$ cat src/rtl/analog_ctrl_sequencer_if.sv
// APB slave bundle for the analog control-word sequencer.
// Signal names keep the block's port names so the bus reads the same at every level.
interface analog_ctrl_sequencer_if;
    logic        psel_i;
    logic        penable_i;
    logic        pwrite_i;
    logic [5:0]  paddr_i;
    logic [31:0] pwdata_i;
    logic [31:0] prdata_o;
    logic        pready_o;
    logic        pslverr_o;

    modport master (
        output psel_i, penable_i, pwrite_i, paddr_i, pwdata_i,
        input  prdata_o, pready_o, pslverr_o
    );

    modport slave (
        input  psel_i, penable_i, pwrite_i, paddr_i, pwdata_i,
        output prdata_o, pready_o, pslverr_o
    );
endinterface

$ cat src/rtl/analog_ctrl_sequencer.sv
// Plays up to four APB-programmed control words to the analog block, each held
// DWELL+1 cycles, one-shot or looping; presents IDLE_WORD between sequences.
module analog_ctrl_sequencer #(
    parameter int CTRL_W  = 16,
    parameter int DWELL_W = 16
) (
    input  logic                  clk_in,
    input  logic                  reset_int,
    analog_ctrl_sequencer_if.slave apb,
    output logic [CTRL_W-1:0]     control_o,
    output logic                  busy_o,
    output logic                  irq_o
);

    typedef enum logic {
        S_IDLE = 1'b0,
        S_RUN  = 1'b1
    } state_t;

    localparam logic [DWELL_W-1:0] CNT_ONE = {{(DWELL_W-1){1'b0}}, 1'b1};

    // Configuration registers
    logic                r_loop;
    logic [1:0]          r_last;
    logic                r_done;
    logic [DWELL_W-1:0]  r_dwell;
    logic [CTRL_W-1:0]   r_idle_word;
    logic [CTRL_W-1:0]   r_seq [4];

    // Sequencer state
    state_t              r_state;
    state_t              w_state_nxt;
    logic [1:0]          r_idx;
    logic [1:0]          w_idx_nxt;
    logic [DWELL_W-1:0]  r_cnt;
    logic [DWELL_W-1:0]  w_cnt_nxt;
    logic [CTRL_W-1:0]   r_control;
    logic [CTRL_W-1:0]   w_control_nxt;
    logic                r_irq;
    logic                w_irq_nxt;
    logic                w_done_set;

    // APB decode
    logic                w_access;
    logic                w_addr_err;
    logic                w_wr;
    logic [2:0]          w_reg_sel;
    logic                w_wr_ctrl;
    logic                w_start;
    logic                w_stop;
    logic                w_wr_status;
    logic                w_wr_dwell;
    logic                w_wr_idle;
    logic                w_wr_seq;
    logic [CTRL_W-1:0]   w_idle_word;
    logic [1:0]          w_idx_inc;
    logic [31:0]         w_rdata;
    logic                w_unused_apb;

    assign w_access    = apb.psel_i & apb.penable_i;
    assign w_addr_err  = (apb.paddr_i > 6'h1C);
    assign w_wr        = w_access & apb.pwrite_i & ~w_addr_err;
    assign w_reg_sel   = apb.paddr_i[4:2];
    assign w_wr_ctrl   = w_wr && (w_reg_sel == 3'd0);
    assign w_wr_status = w_wr && (w_reg_sel == 3'd1);
    assign w_wr_dwell  = w_wr && (w_reg_sel == 3'd2);
    assign w_wr_idle   = w_wr && (w_reg_sel == 3'd3);
    assign w_wr_seq    = w_wr && w_reg_sel[2];
    // STOP dominates a combined START|STOP write.
    assign w_stop      = w_wr_ctrl & apb.pwdata_i[1];
    assign w_start     = w_wr_ctrl & apb.pwdata_i[0] & ~apb.pwdata_i[1];
    assign w_unused_apb = ^{apb.pwdata_i, apb.paddr_i};

    // A new idle word shows up on the same edge that accepts the write.
    assign w_idle_word = w_wr_idle ? apb.pwdata_i[CTRL_W-1:0] : r_idle_word;
    assign w_idx_inc   = r_idx + 2'd1;

    // NOTE: sequential state uses non-blocking assignments so every flop samples pre-edge values.
    always_ff @(posedge clk_in or negedge reset_int) begin
        if (!reset_int) begin
            r_loop      <= 1'b0;
            r_last      <= 2'd0;
            r_done      <= 1'b0;
            r_dwell     <= '0;
            r_idle_word <= '0;
            // NOTE: the four-entry word store is plain flops, so it is reset like any register.
            for (int i = 0; i < 4; i++) r_seq[i] <= '0;
        end else begin
            if (w_wr_ctrl) begin
                r_loop <= apb.pwdata_i[2];
                r_last <= apb.pwdata_i[5:4];
            end
            if (w_wr_dwell) r_dwell     <= apb.pwdata_i[DWELL_W-1:0];
            if (w_wr_idle)  r_idle_word <= apb.pwdata_i[CTRL_W-1:0];
            if (w_wr_seq)   r_seq[w_reg_sel[1:0]] <= apb.pwdata_i[CTRL_W-1:0];
            if (w_done_set)
                r_done <= 1'b1;
            else if (w_wr_status && apb.pwdata_i[1])
                r_done <= 1'b0;
        end
    end

    always_ff @(posedge clk_in or negedge reset_int) begin
        if (!reset_int) begin
            r_state   <= S_IDLE;
            r_idx     <= 2'd0;
            r_cnt     <= '0;
            r_control <= '0;
            r_irq     <= 1'b0;
        end else begin
            r_state   <= w_state_nxt;
            r_idx     <= w_idx_nxt;
            r_cnt     <= w_cnt_nxt;
            r_control <= w_control_nxt;
            r_irq     <= w_irq_nxt;
        end
    end

    // NOTE: every output of this block is given a default first, so no path can infer a latch.
    always_comb begin
        w_state_nxt   = r_state;
        w_idx_nxt     = r_idx;
        w_cnt_nxt     = r_cnt;
        w_control_nxt = r_control;
        w_irq_nxt     = 1'b0;
        w_done_set    = 1'b0;
        case (r_state)
            S_IDLE: begin
                w_control_nxt = w_idle_word;
                if (w_start) begin
                    w_state_nxt   = S_RUN;
                    w_idx_nxt     = 2'd0;
                    w_control_nxt = r_seq[0];
                    w_cnt_nxt     = r_dwell;
                end
            end
            S_RUN: begin
                if (w_stop) begin
                    w_state_nxt   = S_IDLE;
                    w_control_nxt = w_idle_word;
                end else if (r_cnt != '0) begin
                    w_cnt_nxt = r_cnt - CNT_ONE;
                end else if (r_idx < r_last) begin
                    w_idx_nxt     = w_idx_inc;
                    w_control_nxt = r_seq[w_idx_inc];
                    w_cnt_nxt     = r_dwell;
                end else if (r_loop) begin
                    w_idx_nxt     = 2'd0;
                    w_control_nxt = r_seq[0];
                    w_cnt_nxt     = r_dwell;
                end else begin
                    // Last step finished (also covers LAST lowered below IDX mid-run).
                    w_state_nxt   = S_IDLE;
                    w_control_nxt = w_idle_word;
                    w_done_set    = 1'b1;
                    w_irq_nxt     = 1'b1;
                end
            end
            default: w_state_nxt = S_IDLE;
        endcase
    end

    always_comb begin
        w_rdata = '0;
        if (apb.psel_i && !apb.pwrite_i && !w_addr_err) begin
            case (w_reg_sel)
                3'd0: begin
                    w_rdata[2]   = r_loop;
                    w_rdata[5:4] = r_last;
                end
                3'd1: begin
                    w_rdata[0]   = (r_state == S_RUN);
                    w_rdata[1]   = r_done;
                    w_rdata[5:4] = r_idx;
                end
                3'd2:    w_rdata[DWELL_W-1:0] = r_dwell;
                3'd3:    w_rdata[CTRL_W-1:0]  = r_idle_word;
                default: w_rdata[CTRL_W-1:0]  = r_seq[w_reg_sel[1:0]];
            endcase
        end
    end

    assign apb.prdata_o  = w_rdata;
    assign apb.pready_o  = 1'b1;
    assign apb.pslverr_o = w_access & w_addr_err;

    assign control_o = r_control;
    assign busy_o    = (r_state == S_RUN);
    assign irq_o     = r_irq;

endmodule

$ cat src/flat_wrapper.sv
// flat-port wrapper written by rule: the top's interface ports become plain ports
module analog_ctrl_sequencer_flat 
#(
    parameter int CTRL_W  = 16,
    parameter int DWELL_W = 16
)
  (clk_in, reset_int, control_o, busy_o, irq_o, apb_psel_i, apb_penable_i, apb_pwrite_i, apb_paddr_i, apb_pwdata_i, apb_prdata_o, apb_pready_o, apb_pslverr_o);
  analog_ctrl_sequencer_if apb_i ();
  input  logic clk_in;
  input  logic reset_int;
  output logic [CTRL_W-1:0] control_o;
  output logic busy_o;
  output logic irq_o;
  input wire logic [$bits(apb_i.psel_i)-1:0] apb_psel_i;
  input wire logic [$bits(apb_i.penable_i)-1:0] apb_penable_i;
  input wire logic [$bits(apb_i.pwrite_i)-1:0] apb_pwrite_i;
  input wire logic [$bits(apb_i.paddr_i)-1:0] apb_paddr_i;
  input wire logic [$bits(apb_i.pwdata_i)-1:0] apb_pwdata_i;
  output wire logic [$bits(apb_i.prdata_o)-1:0] apb_prdata_o;
  output wire logic [$bits(apb_i.pready_o)-1:0] apb_pready_o;
  output wire logic [$bits(apb_i.pslverr_o)-1:0] apb_pslverr_o;
  assign apb_i.psel_i = apb_psel_i;
  assign apb_i.penable_i = apb_penable_i;
  assign apb_i.pwrite_i = apb_pwrite_i;
  assign apb_i.paddr_i = apb_paddr_i;
  assign apb_i.pwdata_i = apb_pwdata_i;
  assign apb_prdata_o = apb_i.prdata_o;
  assign apb_pready_o = apb_i.pready_o;
  assign apb_pslverr_o = apb_i.pslverr_o;
  analog_ctrl_sequencer #(.CTRL_W(CTRL_W), .DWELL_W(DWELL_W)) u_core (.clk_in(clk_in), .reset_int(reset_int), .apb(apb_i), .control_o(control_o), .busy_o(busy_o), .irq_o(irq_o));
endmodule
$ cat config.mk
export PLATFORM = ihp-sg13g2
export DESIGN_NAME = analog_ctrl_sequencer_flat
export DESIGN_NICKNAME = d
export VERILOG_FILES = /design/src/rtl/analog_ctrl_sequencer_if.sv /design/src/rtl/analog_ctrl_sequencer.sv /design/src/flat_wrapper.sv
export SDC_FILE = /design/constraint.sdc
export NUM_CORES = 1
export LEC_CHECK = 0
export ABC_AREA = 1
export BUFFER_PORTS_ARGS = -buffer_cell sg13g2_buf_2
export CAP_MARGIN = 40
export CORE_UTILIZATION = 35
export CTS_CLUSTER_SIZE = 8
export DETAILED_ROUTE_END_ITERATION = 10
export PLACE_DENSITY = 0.6
export SYNTH_ARGS = -nofsm -noshare
export SYNTH_HDL_FRONTEND = slang
export SYNTH_SLANG_ARGS = --single-unit
$ cat constraint.sdc
create_clock -name clk_in -period 4.8 [get_ports clk_in]
set_clock_uncertainty 0.2 [all_clocks]
set_input_delay 0 -clock clk_in [delete_from_list [all_inputs] [get_ports clk_in]]
set_output_delay 0 -clock clk_in [all_outputs]
set_load 0.02 [all_outputs]
Word level (Yosys, flattened, before mapping)
Index checks and enable logic that the tools add are counted.

storage, ports and cells
  bits in registers = 136
  input port bits = 43
  output and inout port bits = 52
  logic and storage cells = 106

operators by class
  add/subtract/negate cells = 2
  $lt $le $gt $ge = 5
  equality and inequality tests = 9
  mux-type cells = 47
  bitwise gates (word level) = 12
  reductions and logical operators = 17

operator list
  operator                                                   number
  two-way mux 16 bit                                         17
  binary-select mux 16 bit (select 2 bit)                    2
  bitwise mux 64 bit                                         1
  case mux 16 bit (2 select lines)                           2
  demux 16 bit (select 2 bit)                                1
  case mux 10 bit (3 select lines)                           1
  case mux 2 bit (4 select lines)                            2
  nonzero test 16 bit                                        1
  subtractor 16 x 1 -> 16 bit (second input constant)        1
  two-way mux 1 bit                                          12
  two-way mux 2 bit                                          5
  logical AND 1 bit                                          9
  AND 1 bit                                                  7
  equality test 3 x 2 -> 1 bit (second input constant)       2
  greater-or-equal comparator 3 bit (second input constant)  2
  > comparator 6 x 5 -> 1 bit (second input constant)        1
  NOT 2 -> 3 bit                                             2
  != test 2 bit (second input constant)                      2
  != test 4 x 3 -> 1 bit (second input constant)             1
  case mux 1 bit (4 select lines)                            1
  case mux 2 bit (2 select lines)                            1
  AND reduction 4 bit                                        1
  equality test 3 x 1 -> 1 bit (second input constant)       1
  zero test 3 bit                                            1
  13 further kinds                                           16

Depth between registers and ports, before layout
Gate-level depths: netlist (run 1).

  word-level depth = 10
  gate-level depth with buffers = 16
  depth with buffers taken out = 13

Worst setup path before layout (run 1)
Ideal clock, no wire load.

  kind = flip-flop to flip-flop
  from = reg u_core.r_cnt[0]
  to = reg u_core.r_control[1] (netlist: u_core.control_o[1])
  library setup time = 0.122 ns
  arrival time = 1.487 ns
  required time = 4.478 ns
  slack = 2.991 ns
  stages on the path, launching flop included = 13
  path buffers = 2
  clock period less this slack = 1.809 ns
  path through = dfrbpq_1 nor2_2 nand3_1 nor3_2 nand3_1 nor3_2 nand3_1 nor3_2 nand3_1 buf_4 nand2_2 buf_8 mux2_1

between the ends
  word-level cells in the longest chain between the ends = 2

ends and longest elaborated chain
  item                            RTL line                      text
  start, declared                 analog_ctrl_sequencer.sv:35   logic [DWELL_W-1:0] r_cnt;
  start signal, assigned          analog_ctrl_sequencer.sv:113  r_cnt <= w_cnt_nxt;
  nonzero test 16 bit             analog_ctrl_sequencer.sv:141  end else if (r_cnt != '0) begin
  != test 3 bit (no source line)  -
  end signal, assigned            analog_ctrl_sequencer.sv:114  r_control <= w_control_nxt;
  end, declared                   analog_ctrl_sequencer.sv:37   logic [CTRL_W-1:0] r_control;

Every way passes these cells.
A chain may end at the register's enable or synchronous reset.

Worst setup path after layout (run 1)
  from = reg u_core.r_cnt[0]
  to = reg u_core.r_control[13] (netlist: u_core.control_o[13])

The elaborated chain is that of the path after synthesis.

==> results_dict.tcl, run 1 <==
set metrics [dict create \
    setup_viol 0 \
    cp.required_ns 4.85 \
    path_common_cell "nand3_1" \
    layout_commonest_cell "dfrbpq_1" \
    ys_ff_latch 136 \
    path_cells "nor2_2 -> nand3_1 -> nor3_2 -> nand3_1 -> nor3_2 -> nand3_1 -> nor3_2 -> nand3_1 -> nand2_2 -> buf_1 -> buf_1 -> buf_1 -> nor2_1 -> a21oi_1" \
    crit_buf_inv 3 \
    yosysSeqAreaShare_pct 48.8 \
    finalHoldViolations 0 \
    worst_slew_pin_slew_ns 0.466 \
    post-route-min-period_ns 2.66 \
    gp_congestion 0.458 \
    drive_gt1_share_pct 12.4 \
    cts.htree.levels 5 \
    irDropWorstVdd_uv 6350 \
    hold_class "input port to flop" \
    period_share_pct 55.4 \
    die_y_um 233 \
    postRouteWirelength_um 30400 \
    layout_common_cells "dfrbpq_1, nand2_1, a21oi_1" \
    rows 51 \
    status "complete, but fails checks" \
    power_leakage_nw 1450 \
    cts-buffers-inserted 49 \
    num_tap_cells 0 \
    die_area_um2 54100 \
    viasPerCell 6.38 \
    area.growth.synth_to_final_pct 19.9 \
    yosysWarnings 1 \
    hpwlAfterDp_um 23600 \
    grt.busiest_layer "Metal2" \
    slew_headroom_pct 81.4 \
    drt_pass1_iterations 5 \
    drtAntennaViolNets 0 \
    wl_metal4_um 1300 \
    place_area_um2 14300 \
    grt_usage_pct 7.46 \
    timing.final.ws_setup_ns 2.14 \
    fin_area_um2 16400 \
    cpPeakStageDelay_ns 0.26 \
    totalNegativeSetupSlack_ns 0 \
    n_fill_cell 2316 \
    vias 7089 \
    arrival_ns 2.70 \
    drv_fanout 1 \
    io_buffers 61 \
    clk_path_buf_depth 3 \
    wl_metal3_um 13600 \
    cp_max_fo 8 \
    cp-end-kind "flop" \
    rsz0062_at_grt "no" \
    antenna_found_initial 0 \
    drc 0 \
    cts_resized 0 \
    metal4_usage_pct 0.137 \
    synth.distinct_cells 35 \
    core_um2 38000 \
    grt_util_metal3_pct 12.2 \
    clock_latency_ns 0.37 \
    drt_first_iter_violations 522 \
    syn_inst 922 \
    cts_tree "built" \
    use_metal2_pct 18.2 \
    post-cts-setup-buffers 0 \
    root_buffer "buf_8" \
    grt_pass1_vias 7092 \
    cts.sinks 136 \
    num-nets-final 1148 \
    slowest_stage "nand3_1" \
    fmax_mhz 376 \
    wire_per_inst_um 27.3 \
    io_pins 95 \
    grt-ovfl-total 0 \
    start_util_pct 35.9 \
    n_antenna_cell 0 \
    cap_violations 0 \
    fp.dieW_um 233 \
    grt_start_max_net_pins 17 \
    slew_viol_final 0 \
    metal2_length_um 15300 \
    dp_slack_ns 2.14 \
    power_per_cell_area_nw_per_um2 254 \
    path_class "flop to flop" \
    violations "fanout limit" \
    syn_area_per_cell_um2 14.8 \
    clk_pin_slew_worst_paths_ns 0.03 \
    worst_path_dominant_cell_family "simple AND/OR/NAND/NOR gates" \
    synth_area_um2 13700 \
    crit_path_start_kind "flop" \
    grt_pass1_wl_um 47100 \
]
cells by family after synthesis:
kind of cell	share of synthesized area, %
and+or+nand+nor	19.4
other	0.106
AOI/OAI and AO/OA	21.0
muxes	1.20
DFF	48.8
buffers and inverters	8.54
xor gates and xnor gates	0.956
synth_stat cells, drive strengths merged:
| cell | instances | area, um^2 |
|---|---|---|
| dfrbpq | 136 | 6660 |
| nand2 | 136 | 1000 |
| a21oi | 109 | 989 |
| o21ai | 98 | 889 |
| nor2 | 96 | 729 |
| buf | 75 | 742 |
| inv | 74 | 425 |
| a22oi | 65 | 705 |
| nand3 | 44 | 399 |
| nand2b | 19 | 205 |
| nor3 | 13 | 147 |
| a221oi | 12 | 174 |
| a21o | 9 | 114 |
| mux2 | 9 | 163 |
| xnor2 | 7 | 102 |
| and2 | 4 | 36.3 |
| nand4 | 4 | 43.5 |
| nor2b | 4 | 36.3 |
| nor4 | 3 | 43.5 |
| xor2 | 2 | 29.0 |
| nand3b | 1 | 12.7 |
| tiehi | 1 | 7.26 |
| tielo | 1 | 7.26 |
registers in the layout, summed over array words and instances, names as in the netlist:
register / count
u_core.r_idx: 2
u_core.r_cnt: 16
u_core.r_seq: 64
u_core.r_done: 1
u_core.r_last: 2
u_core.control_o: 16
u_core.r_loop: 1
u_core.r_idle_word: 16
u_core.irq_o: 1
u_core.r_dwell: 16
u_core.busy_o: 1
stage by stage:
step | hold WS, ns | total power, mW | instances | utilization [%]
5_1_grt | 0.0467 | 4.34 | 1111 | 43.1
3_3_place_gp | -0.0262 | 2.73 | 1021 | 37.6
4_1_cts | 0.00731 | 4.17 | 1111 | 43.1
3_5_place_dp | -0.0196 | 2.73 | 1021 | 37.6
6_report | 0.0402 | 4.16 | 1111 | 43.1
2_1_floorplan | -0.103 | 2.53 | 937 | -
area by class of cell:
class	count	area [um^2]	area share [%]
sequential	136	6660	40.7
multi-input combinational	635	5820	35.5
timing repair buffer	192	1800	11.0
clock buffer	49	1500	9.18
inverter	74	425	2.59
tie	17	123	0.753
clock inverter	8	43.5	0.266
repair_timing:
item | CTS | global route
endpoints found under the hold margin | 157 | 0
setup endpoints to repair | 0 | 0
hold buffers | 33 | 0
where the power goes:
group          switching, mW  internal, mW
combinational          0.475         0.308
clock                  0.419         0.992
sequential             0.117          1.85
total                   1.01          3.15
path summary, 6_finish.rpt:
kind                            slack [ns]                               end  cells after the start                          start
worst max register to register        2.14  u_core.control_o[13]$_DFFE_PN0P_                     14    u_core.r_cnt[0]$_DFFE_PN0P_
min in group asynchronous             0.06    u_core.r_dwell[12]$_DFFE_PN0P_                      2                      reset_int
worst max-delay path                  2.14  u_core.control_o[13]$_DFFE_PN0P_                     14    u_core.r_cnt[0]$_DFFE_PN0P_
max in group asynchronous             3.21      u_core.r_seq[47]$_DFFE_PN0P_                      7                      reset_int
worst min register to register        0.10     u_core.r_dwell[2]$_DFFE_PN0P_                      2  u_core.r_dwell[2]$_DFFE_PN0P_
worst min-delay path                  0.04   u_core.r_idle_word[2]$_DFF_PN0_                      4                apb_pwdata_i[2]
layer usage:
metal,vias to the layer above,share of wire (%)
Metal1,3599,-
Metal2,3262,51
Metal3,226,45
Metal4,2,4.3
Metal5,-,0.19
worst register-to-register path, stage by stage (launching register included):
cell	delay, ns
dfrbpq_1	0.21
nor2_2	0.11
nand3_1	0.17
nor3_2	0.12
nand3_1	0.20
nor3_2	0.14
nand3_1	0.12
nor3_2	0.14
nand3_1	0.26
nand2_2	0.18
buf_1	0.19
buf_1	0.19
buf_1	0.19
nor2_1	0.07
a21oi_1	0.06
Power figures use the tool's default switching activity.
==> inputs of run 2 (changes only) <==
--- a/config.mk
+++ b/config.mk
@@ -5,7 +5,7 @@
 export SDC_FILE = /design/constraint.sdc
 export NUM_CORES = 1
 export LEC_CHECK = 0
-export ABC_AREA = 1
+export ABC_AREA = 0
 export BUFFER_PORTS_ARGS = -buffer_cell sg13g2_buf_2
 export CAP_MARGIN = 40
 export CORE_UTILIZATION = 35
==> constraint.sdc (replaced) <==
create_clock -name clk_in -period 2.7 [get_ports clk_in]
set_clock_uncertainty 0.2 [all_clocks]
set_input_delay 0 -clock clk_in [delete_from_list [all_inputs] [get_ports clk_in]]
set_output_delay 0 -clock clk_in [all_outputs]
set_load 0.02 [all_outputs]
==> run 2 against run 1 <==
Effect of this change: the run still ends with fanout limit unresolved; utilization shrank 0.73 points; wire length rose by 3.3%; area after synthesis is 2.9% higher; register-to-register slack worse by 1.5 ns; critical path depth down 4; largest cell class unchanged; largest power group unchanged.
==> results_dict.tcl, run 2 <==
set metrics [dict create \
    path_class "input port to output pin" \
    worstHoldEndpoint "u_core.r_dwell[14]$_DFFE_PN0P_" \
    num-nets-final 938 \
    cts.htree.levels 5 \
    status "complete, but fails checks" \
    clk_pin_slew_worst_paths_ns 0.02 \
    vias 6099 \
    fin_total_pwr_mw 7.14 \
    totalNegativeSetupSlack_ns 0 \
    largest_register "u_core.r_seq" \
    r2r_end "u_core.r_cnt[11]$_DFFE_PN0P_" \
    timing.final.ws_setup_ns 0.308 \
    period_share_pct 88.6 \
    grt_pass1_wl_um 47100 \
    ys_ff_latch 136 \
    p_seq_share_pct 48.0 \
    syn_area_per_cell_um2 18.9 \
    rows 52 \
    clock_latency_ns 0.38 \
    internal_power_mw 5.57 \
    slew_viol_final 0 \
    drt_pass1_iterations 4 \
    synth_area_um2 14100 \
    pwr-share-comb_pct 16.8 \
    postRouteWirelength_um 31400 \
    irDropWorstVdd_uv 8090 \
    cp.required_ns 2.50 \
    min_from "apb_pwdata_i[14]" \
    viasPerCell 6.77 \
    violations "fanout limit" \
    cp_max_fo 8 \
    power_per_cell_area_nw_per_um2 429 \
    fmax_mhz 418 \
    drive_gt1_share_pct 13.4 \
    drv_fanout 1 \
    wire_per_inst_um 34.8 \
    die_area_um2 55400 \
    p_switching_mw 1.57 \
    antenna_found_initial 0 \
    swShare_pct 21.9 \
    finalHoldViolations 0 \
    synth_top_area_share_pct 47.4 \
    rsz0062_at_grt "no" \
    r2r-start "u_core.r_cnt[0]$_DFFE_PN0P_" \
    clk_path_buf_depth 3 \
    crit_path_start_kind "input port" \
    synth_top_area_cell "dfrbpq_1" \
    worst_slew_pin_slew_ns 0.629 \
    ys_top_cells_by_area "dfrbpq_1, mux2_1, mux4_1, o21ai_1, a22oi_1" \
    largest_register_ffs 64 \
    post-route-min-period_ns 2.39 \
    power_leakage_nw 1520 \
    layout_common_cells "mux2_1, dfrbpq_1, buf_1" \
    die_y_um 235 \
    final_util_pct 42.4 \
    area.growth.synth_to_final_pct 18.3 \
    yosysMostFrequentCell "mux2_1" \
    drc 0 \
    cts-buffers-inserted 49 \
    hpwlAfterDp_um 23200 \
    cts.sinks 136 \
    synth.distinct_cells 33 \
    clkPwrFrac_pct 35.2 \
    dp_slack_ns 0.691 \
    cp-end-kind "output pin" \
    cts_tree "built" \
    grt_start_max_net_pins 17 \
    r2r_setup_slack_ns 0.65 \
    n_fill_cell 2363 \
    yosysSeqAreaShare_pct 47.4 \
    drtAntennaViolNets 0 \
    arrival_ns 2.19 \
    syn_inst 743 \
    n_antenna_cell 0 \
    setup_viol 0 \
    fp.dieW_um 235 \
    reg2regPathDepth 8 \
    slew_headroom_pct 74.9 \
    start_util_pct 35.8 \
    io_pins 95 \
    gp_congestion 0.472 \
    grt-ovfl-total 0 \
    grt_usage_pct 7.53 \
    synth_commonest_cells "mux2_1, dfrbpq_1, buf_1, o21ai_1, a22oi_1" \
    drt_first_iter_violations 327 \
    hold_class "input port to flop" \
    layout_commonest_cell "mux2_1" \
    io_buffers 61 \
    grt_pass1_vias 6380 \
    finalHoldWorstSlack_ns 0.0311 \
    yosysWarnings 1 \
    root_buffer "buf_8" \
    hold_path_depth 4 \
    num_tap_cells 0 \
    core_um2 39200 \
    ys.flop_type "dfrbpq_1" \
    cap_violations 0 \
]
-- run 2: area by class of cell --
cell class / instances / area, um^2 / area share [%]
flip-flops and latches: 136 / 6660 / 40.1
multi-input cells: 479 / 6370 / 38.3
repair buffers: 183 / 1760 / 10.6
tie cells: 17 / 123 / 0.742
inverters: 29 / 158 / 0.950
clock inverters: 8 / 43.5 / 0.262
clock buffers: 49 / 1500 / 9.05
-- run 2: timing repair --
item,4_1_cts,5_1_grt
setup buffers,0,0
resized for setup,0,0
hold buffers,33,0
endpoints found under the setup margin,0,0
endpoints found under the hold margin,141,0
-- run 2: how the worst max path moves through the flow --
stage,start,endpoint,slack (ns),cells past startpoint
after global routing,apb_paddr_i[3],apb_prdata_o[0],0.23,10
after detailed placement,apb_paddr_i[2],apb_prdata_o[0],0.69,9
after CTS,apb_paddr_i[2],apb_prdata_o[0],0.31,10
after global placement,u_core.r_idx[0]$_DFFE_PN0P_,u_core.control_o[11]$_DFFE_PN0P_,0.69,6
final,apb_paddr_i[2],apb_prdata_o[0],0.31,10
after floorplan,u_core.r_cnt[0]$_DFFE_PN0P_,u_core.r_cnt[11]$_DFFE_PN0P_,1.02,10
-- run 2: cell families after synthesis --
family                 synth area share, %
multiplexers                          23.8
flip-flops                            47.4
AO/OA/AOI/OAI                         10.8
buffers and inverters                 7.19
AND/OR/NAND/NOR                       10.7
other                                0.103
-- run 2: routing by layer --
metal | wire, um | global-route usage [%] | share of wire (%)
Metal3 | 14100 | 12.1 | 45
Metal2 | 15900 | 18.3 | 51
Metal4 | 1300 | 0.314 | 4.2
Metal5 | 26 | 0 | 0.083
-- run 2: power groups by stage --
| stage | registers [mW] | clock network (mW) | logic (mW) |
|---|---|---|---|
| 2_1_floorplan | 3.40 | 0 | 0.867 |
| 6_report | 3.43 | 2.51 | 1.20 |
| 3_5_place_dp | 3.45 | 0 | 1.17 |
| 5_1_grt | 3.47 | 2.62 | 1.32 |
| 4_1_cts | 3.43 | 2.52 | 1.21 |
| 3_3_place_gp | 3.44 | 0 | 1.16 |
-- run 2: worst max-delay path: stages --
cell and delay, ns:
dlygate4sd3_1 0.35, buf_2 0.09, buf_1 0.19, buf_1 0.22
buf_1 0.26, buf_1 0.38, mux4_1 0.30, nor2b_1 0.05
nor3_1 0.20, buf_2 0.16
-- run 2: per-stage QoR --
step	std cells	cell area, um^2
after detailed placement	811	14500
after global routing	901	16600
after CTS	901	16600
final	901	16600
after floorplan	758	14200
after global placement	811	14500
==> inputs of run 3 (changes only) <==
--- a/config.mk
+++ b/config.mk
@@ -11,7 +11,6 @@
 export CORE_UTILIZATION = 35
 export CTS_CLUSTER_SIZE = 8
 export DETAILED_ROUTE_END_ITERATION = 10
-export PLACE_DENSITY = 0.6
 export SYNTH_ARGS = -nofsm -noshare
 export SYNTH_HDL_FRONTEND = slang
 export SYNTH_SLANG_ARGS = --single-unit
==> run 3 against run 2 <==
Effect of this change: the run still ends with fanout limit unresolved; count of clock-buffer cells in the layout unchanged; total power is essentially flat; sequential share of layout area grew 0.074 points; flip-flop and latch count is the same; sequential power is essentially flat; utilization is 0.079 points lower; critical path depth is 1 lower; critical path type is now input port to flop.
==> results_dict.tcl, run 3 (same netlist as run 2, synthesis figures left out) <==
set metrics [dict create \
    area.growth.synth_to_final_pct 18.0 \
    setup_viol 0 \
    hpwlAfterDp_um 23100 \
    cp-end-kind "flop" \
    fin_total_pwr_mw 7.14 \
    final_util_pct 42.3 \
    worst_path_dominant_cell_family "buffers and inverters" \
    period_share_pct 86.0 \
    cpPeakStageDelay_ns 0.44 \
    layout_common_cells "mux2_1, dfrbpq_1, buf_1" \
    path_cells "dlygate4sd3_1 -> buf_2 -> nand3_1 -> dlygate4sd3_1 -> nor3_1 -> nand2_1 -> dlygate4sd3_1 -> o21ai_1 -> dlygate4sd3_1" \
    cts.htree.levels 5 \
    reg2regPathDepth 6 \
    drt_pass1_iterations 4 \
    grt-ovfl-total 0 \
    fin_cells 899 \
    io_pins 95 \
    finalHoldViolations 0 \
    arrival_ns 2.37 \
    rows 52 \
    hold_class "input port to asynchronous set/reset pin" \
    core_um2 39200 \
    critical_path.endpoint "u_core.r_last[1]$_DFFE_PN0P_" \
    clk_pin_slew_worst_paths_ns 0.02 \
    fin_area_um2 16600 \
    r2r_end "u_core.control_o[1]$_DFFE_PN0P_" \
    rsz0062_at_grt "no" \
    root_buffer "buf_8" \
    wl_metal3_um 13500 \
    clk_path_buf_depth 3 \
    viasPerCell 6.74 \
    power_per_cell_area_nw_per_um2 430 \
    wl_metal4_um 1050 \
    dp_slack_ns 0.648 \
    totalNegativeSetupSlack_ns 0 \
    wire_per_inst_um 34.3 \
    fmax_mhz 430 \
    slew_headroom_pct 72.8 \
    status "complete, but fails checks" \
    cp_max_fo 5 \
    violations "fanout limit" \
    metal2_length_um 16400 \
    cts.sinks 136 \
    finalHoldWorstSlack_ns 0.0191 \
    multi_input_area_um2 6370 \
    post-cts-setup-buffers 0 \
    worst_slew_pin_slew_ns 0.681 \
    place_area_um2 14500 \
    seqCellArea_um2 6660 \
    irDropWorstVdd_uv 4540 \
    n_antenna_cell 0 \
    cts_tree "built" \
    r2r_setup_slack_ns 0.60 \
    drtAntennaViolNets 0 \
    vias 6057 \
    io_buffers 61 \
    clock_latency_ns 0.37 \
    num-nets-final 936 \
    cts_resized 0 \
    ctsHoldBuffers 32 \
    cp.required_ns 2.74 \
    slew_viol_final 0 \
    r2r-start "u_core.r_cnt[0]$_DFFE_PN0P_" \
    grt_usage_pct 7.36 \
    drv_fanout 1 \
    drt_first_iter_violations 329 \
    grt_pass1_vias 6364 \
    fp.dieW_um 235 \
    startpoint "apb_pwrite_i" \
    gp_congestion 0.473 \
    grt_start_max_net_pins 17 \
    slowest_stage "dlygate4sd3_1" \
    cts-buffers-inserted 49 \
    layout_commonest_cell "mux2_1" \
    timing.final.ws_setup_ns 0.377 \
    crit_buf_inv 5 \
    dp.cells 810 \
    antenna_found_initial 0 \
    path_common_cell "dlygate4sd3_1" \
    num_tap_cells 0 \
    power_leakage_nw 1540 \
    drive_gt1_share_pct 13.0 \
    largest_register_ffs 64 \
    cap_violations 0 \
    crit_path_start_kind "input port" \
    path_class "input port to flop" \
    cp.depth 9 \
    die_area_um2 55400 \
    postRouteWirelength_um 30900 \
    start_util_pct 35.8 \
    n_fill_cell 2305 \
    largest_register "u_core.r_seq" \
    grt_pass1_wl_um 46400 \
    post-route-min-period_ns 2.32 \
    drc 0 \
    die_y_um 235 \
]
[run 3: changes by cell type in the layout (fill, tap and decap cells not counted), sizes merged]
cell | before | now
dlygate4sd3 | 33 | 32
buf | 199 | 198
[run 3: worst min path at each step]
stage | start | endpoint | slack (ns)
2_1_floorplan | apb_psel_i | apb_pslverr_o | -0.11
3_3_place_gp | apb_pwdata_i[14] | u_core.r_dwell[14]$_DFFE_PN0P_ | 0.02
3_5_place_dp | apb_pwdata_i[14] | u_core.r_dwell[14]$_DFFE_PN0P_ | 0.02
4_1_cts | reset_int | u_core.r_seq[12]$_DFFE_PN0P_ | 0.02
5_1_grt | reset_int | u_core.r_seq[12]$_DFFE_PN0P_ | 0.03
6_report | reset_int | u_core.r_seq[12]$_DFFE_PN0P_ | 0.02
[run 3: area by class of cell]
type | count | share of cell area, %
Clock buffer | 49 | 9.07
Tie cell | 17 | 0.744
Inverter | 29 | 0.951
Multi-Input combinational cell | 479 | 38.4
Timing Repair Buffer | 181 | 10.4
Clock inverter | 8 | 0.262
Sequential cell | 136 | 40.2
[run 3: power breakdown]
part	switching [mW]	total, mW	internal, mW
Clock	0.753	2.52	1.76
Sequential	0.202	3.43	3.22
Combinational	0.620	1.20	0.576
[run 3: metal layers]
layer | part of all wire (%) | track usage [%]
Metal4 | 3.4 | 0.298
Metal3 | 44 | 11.8
Metal5 | 0 | 0
Metal2 | 53 | 18.0
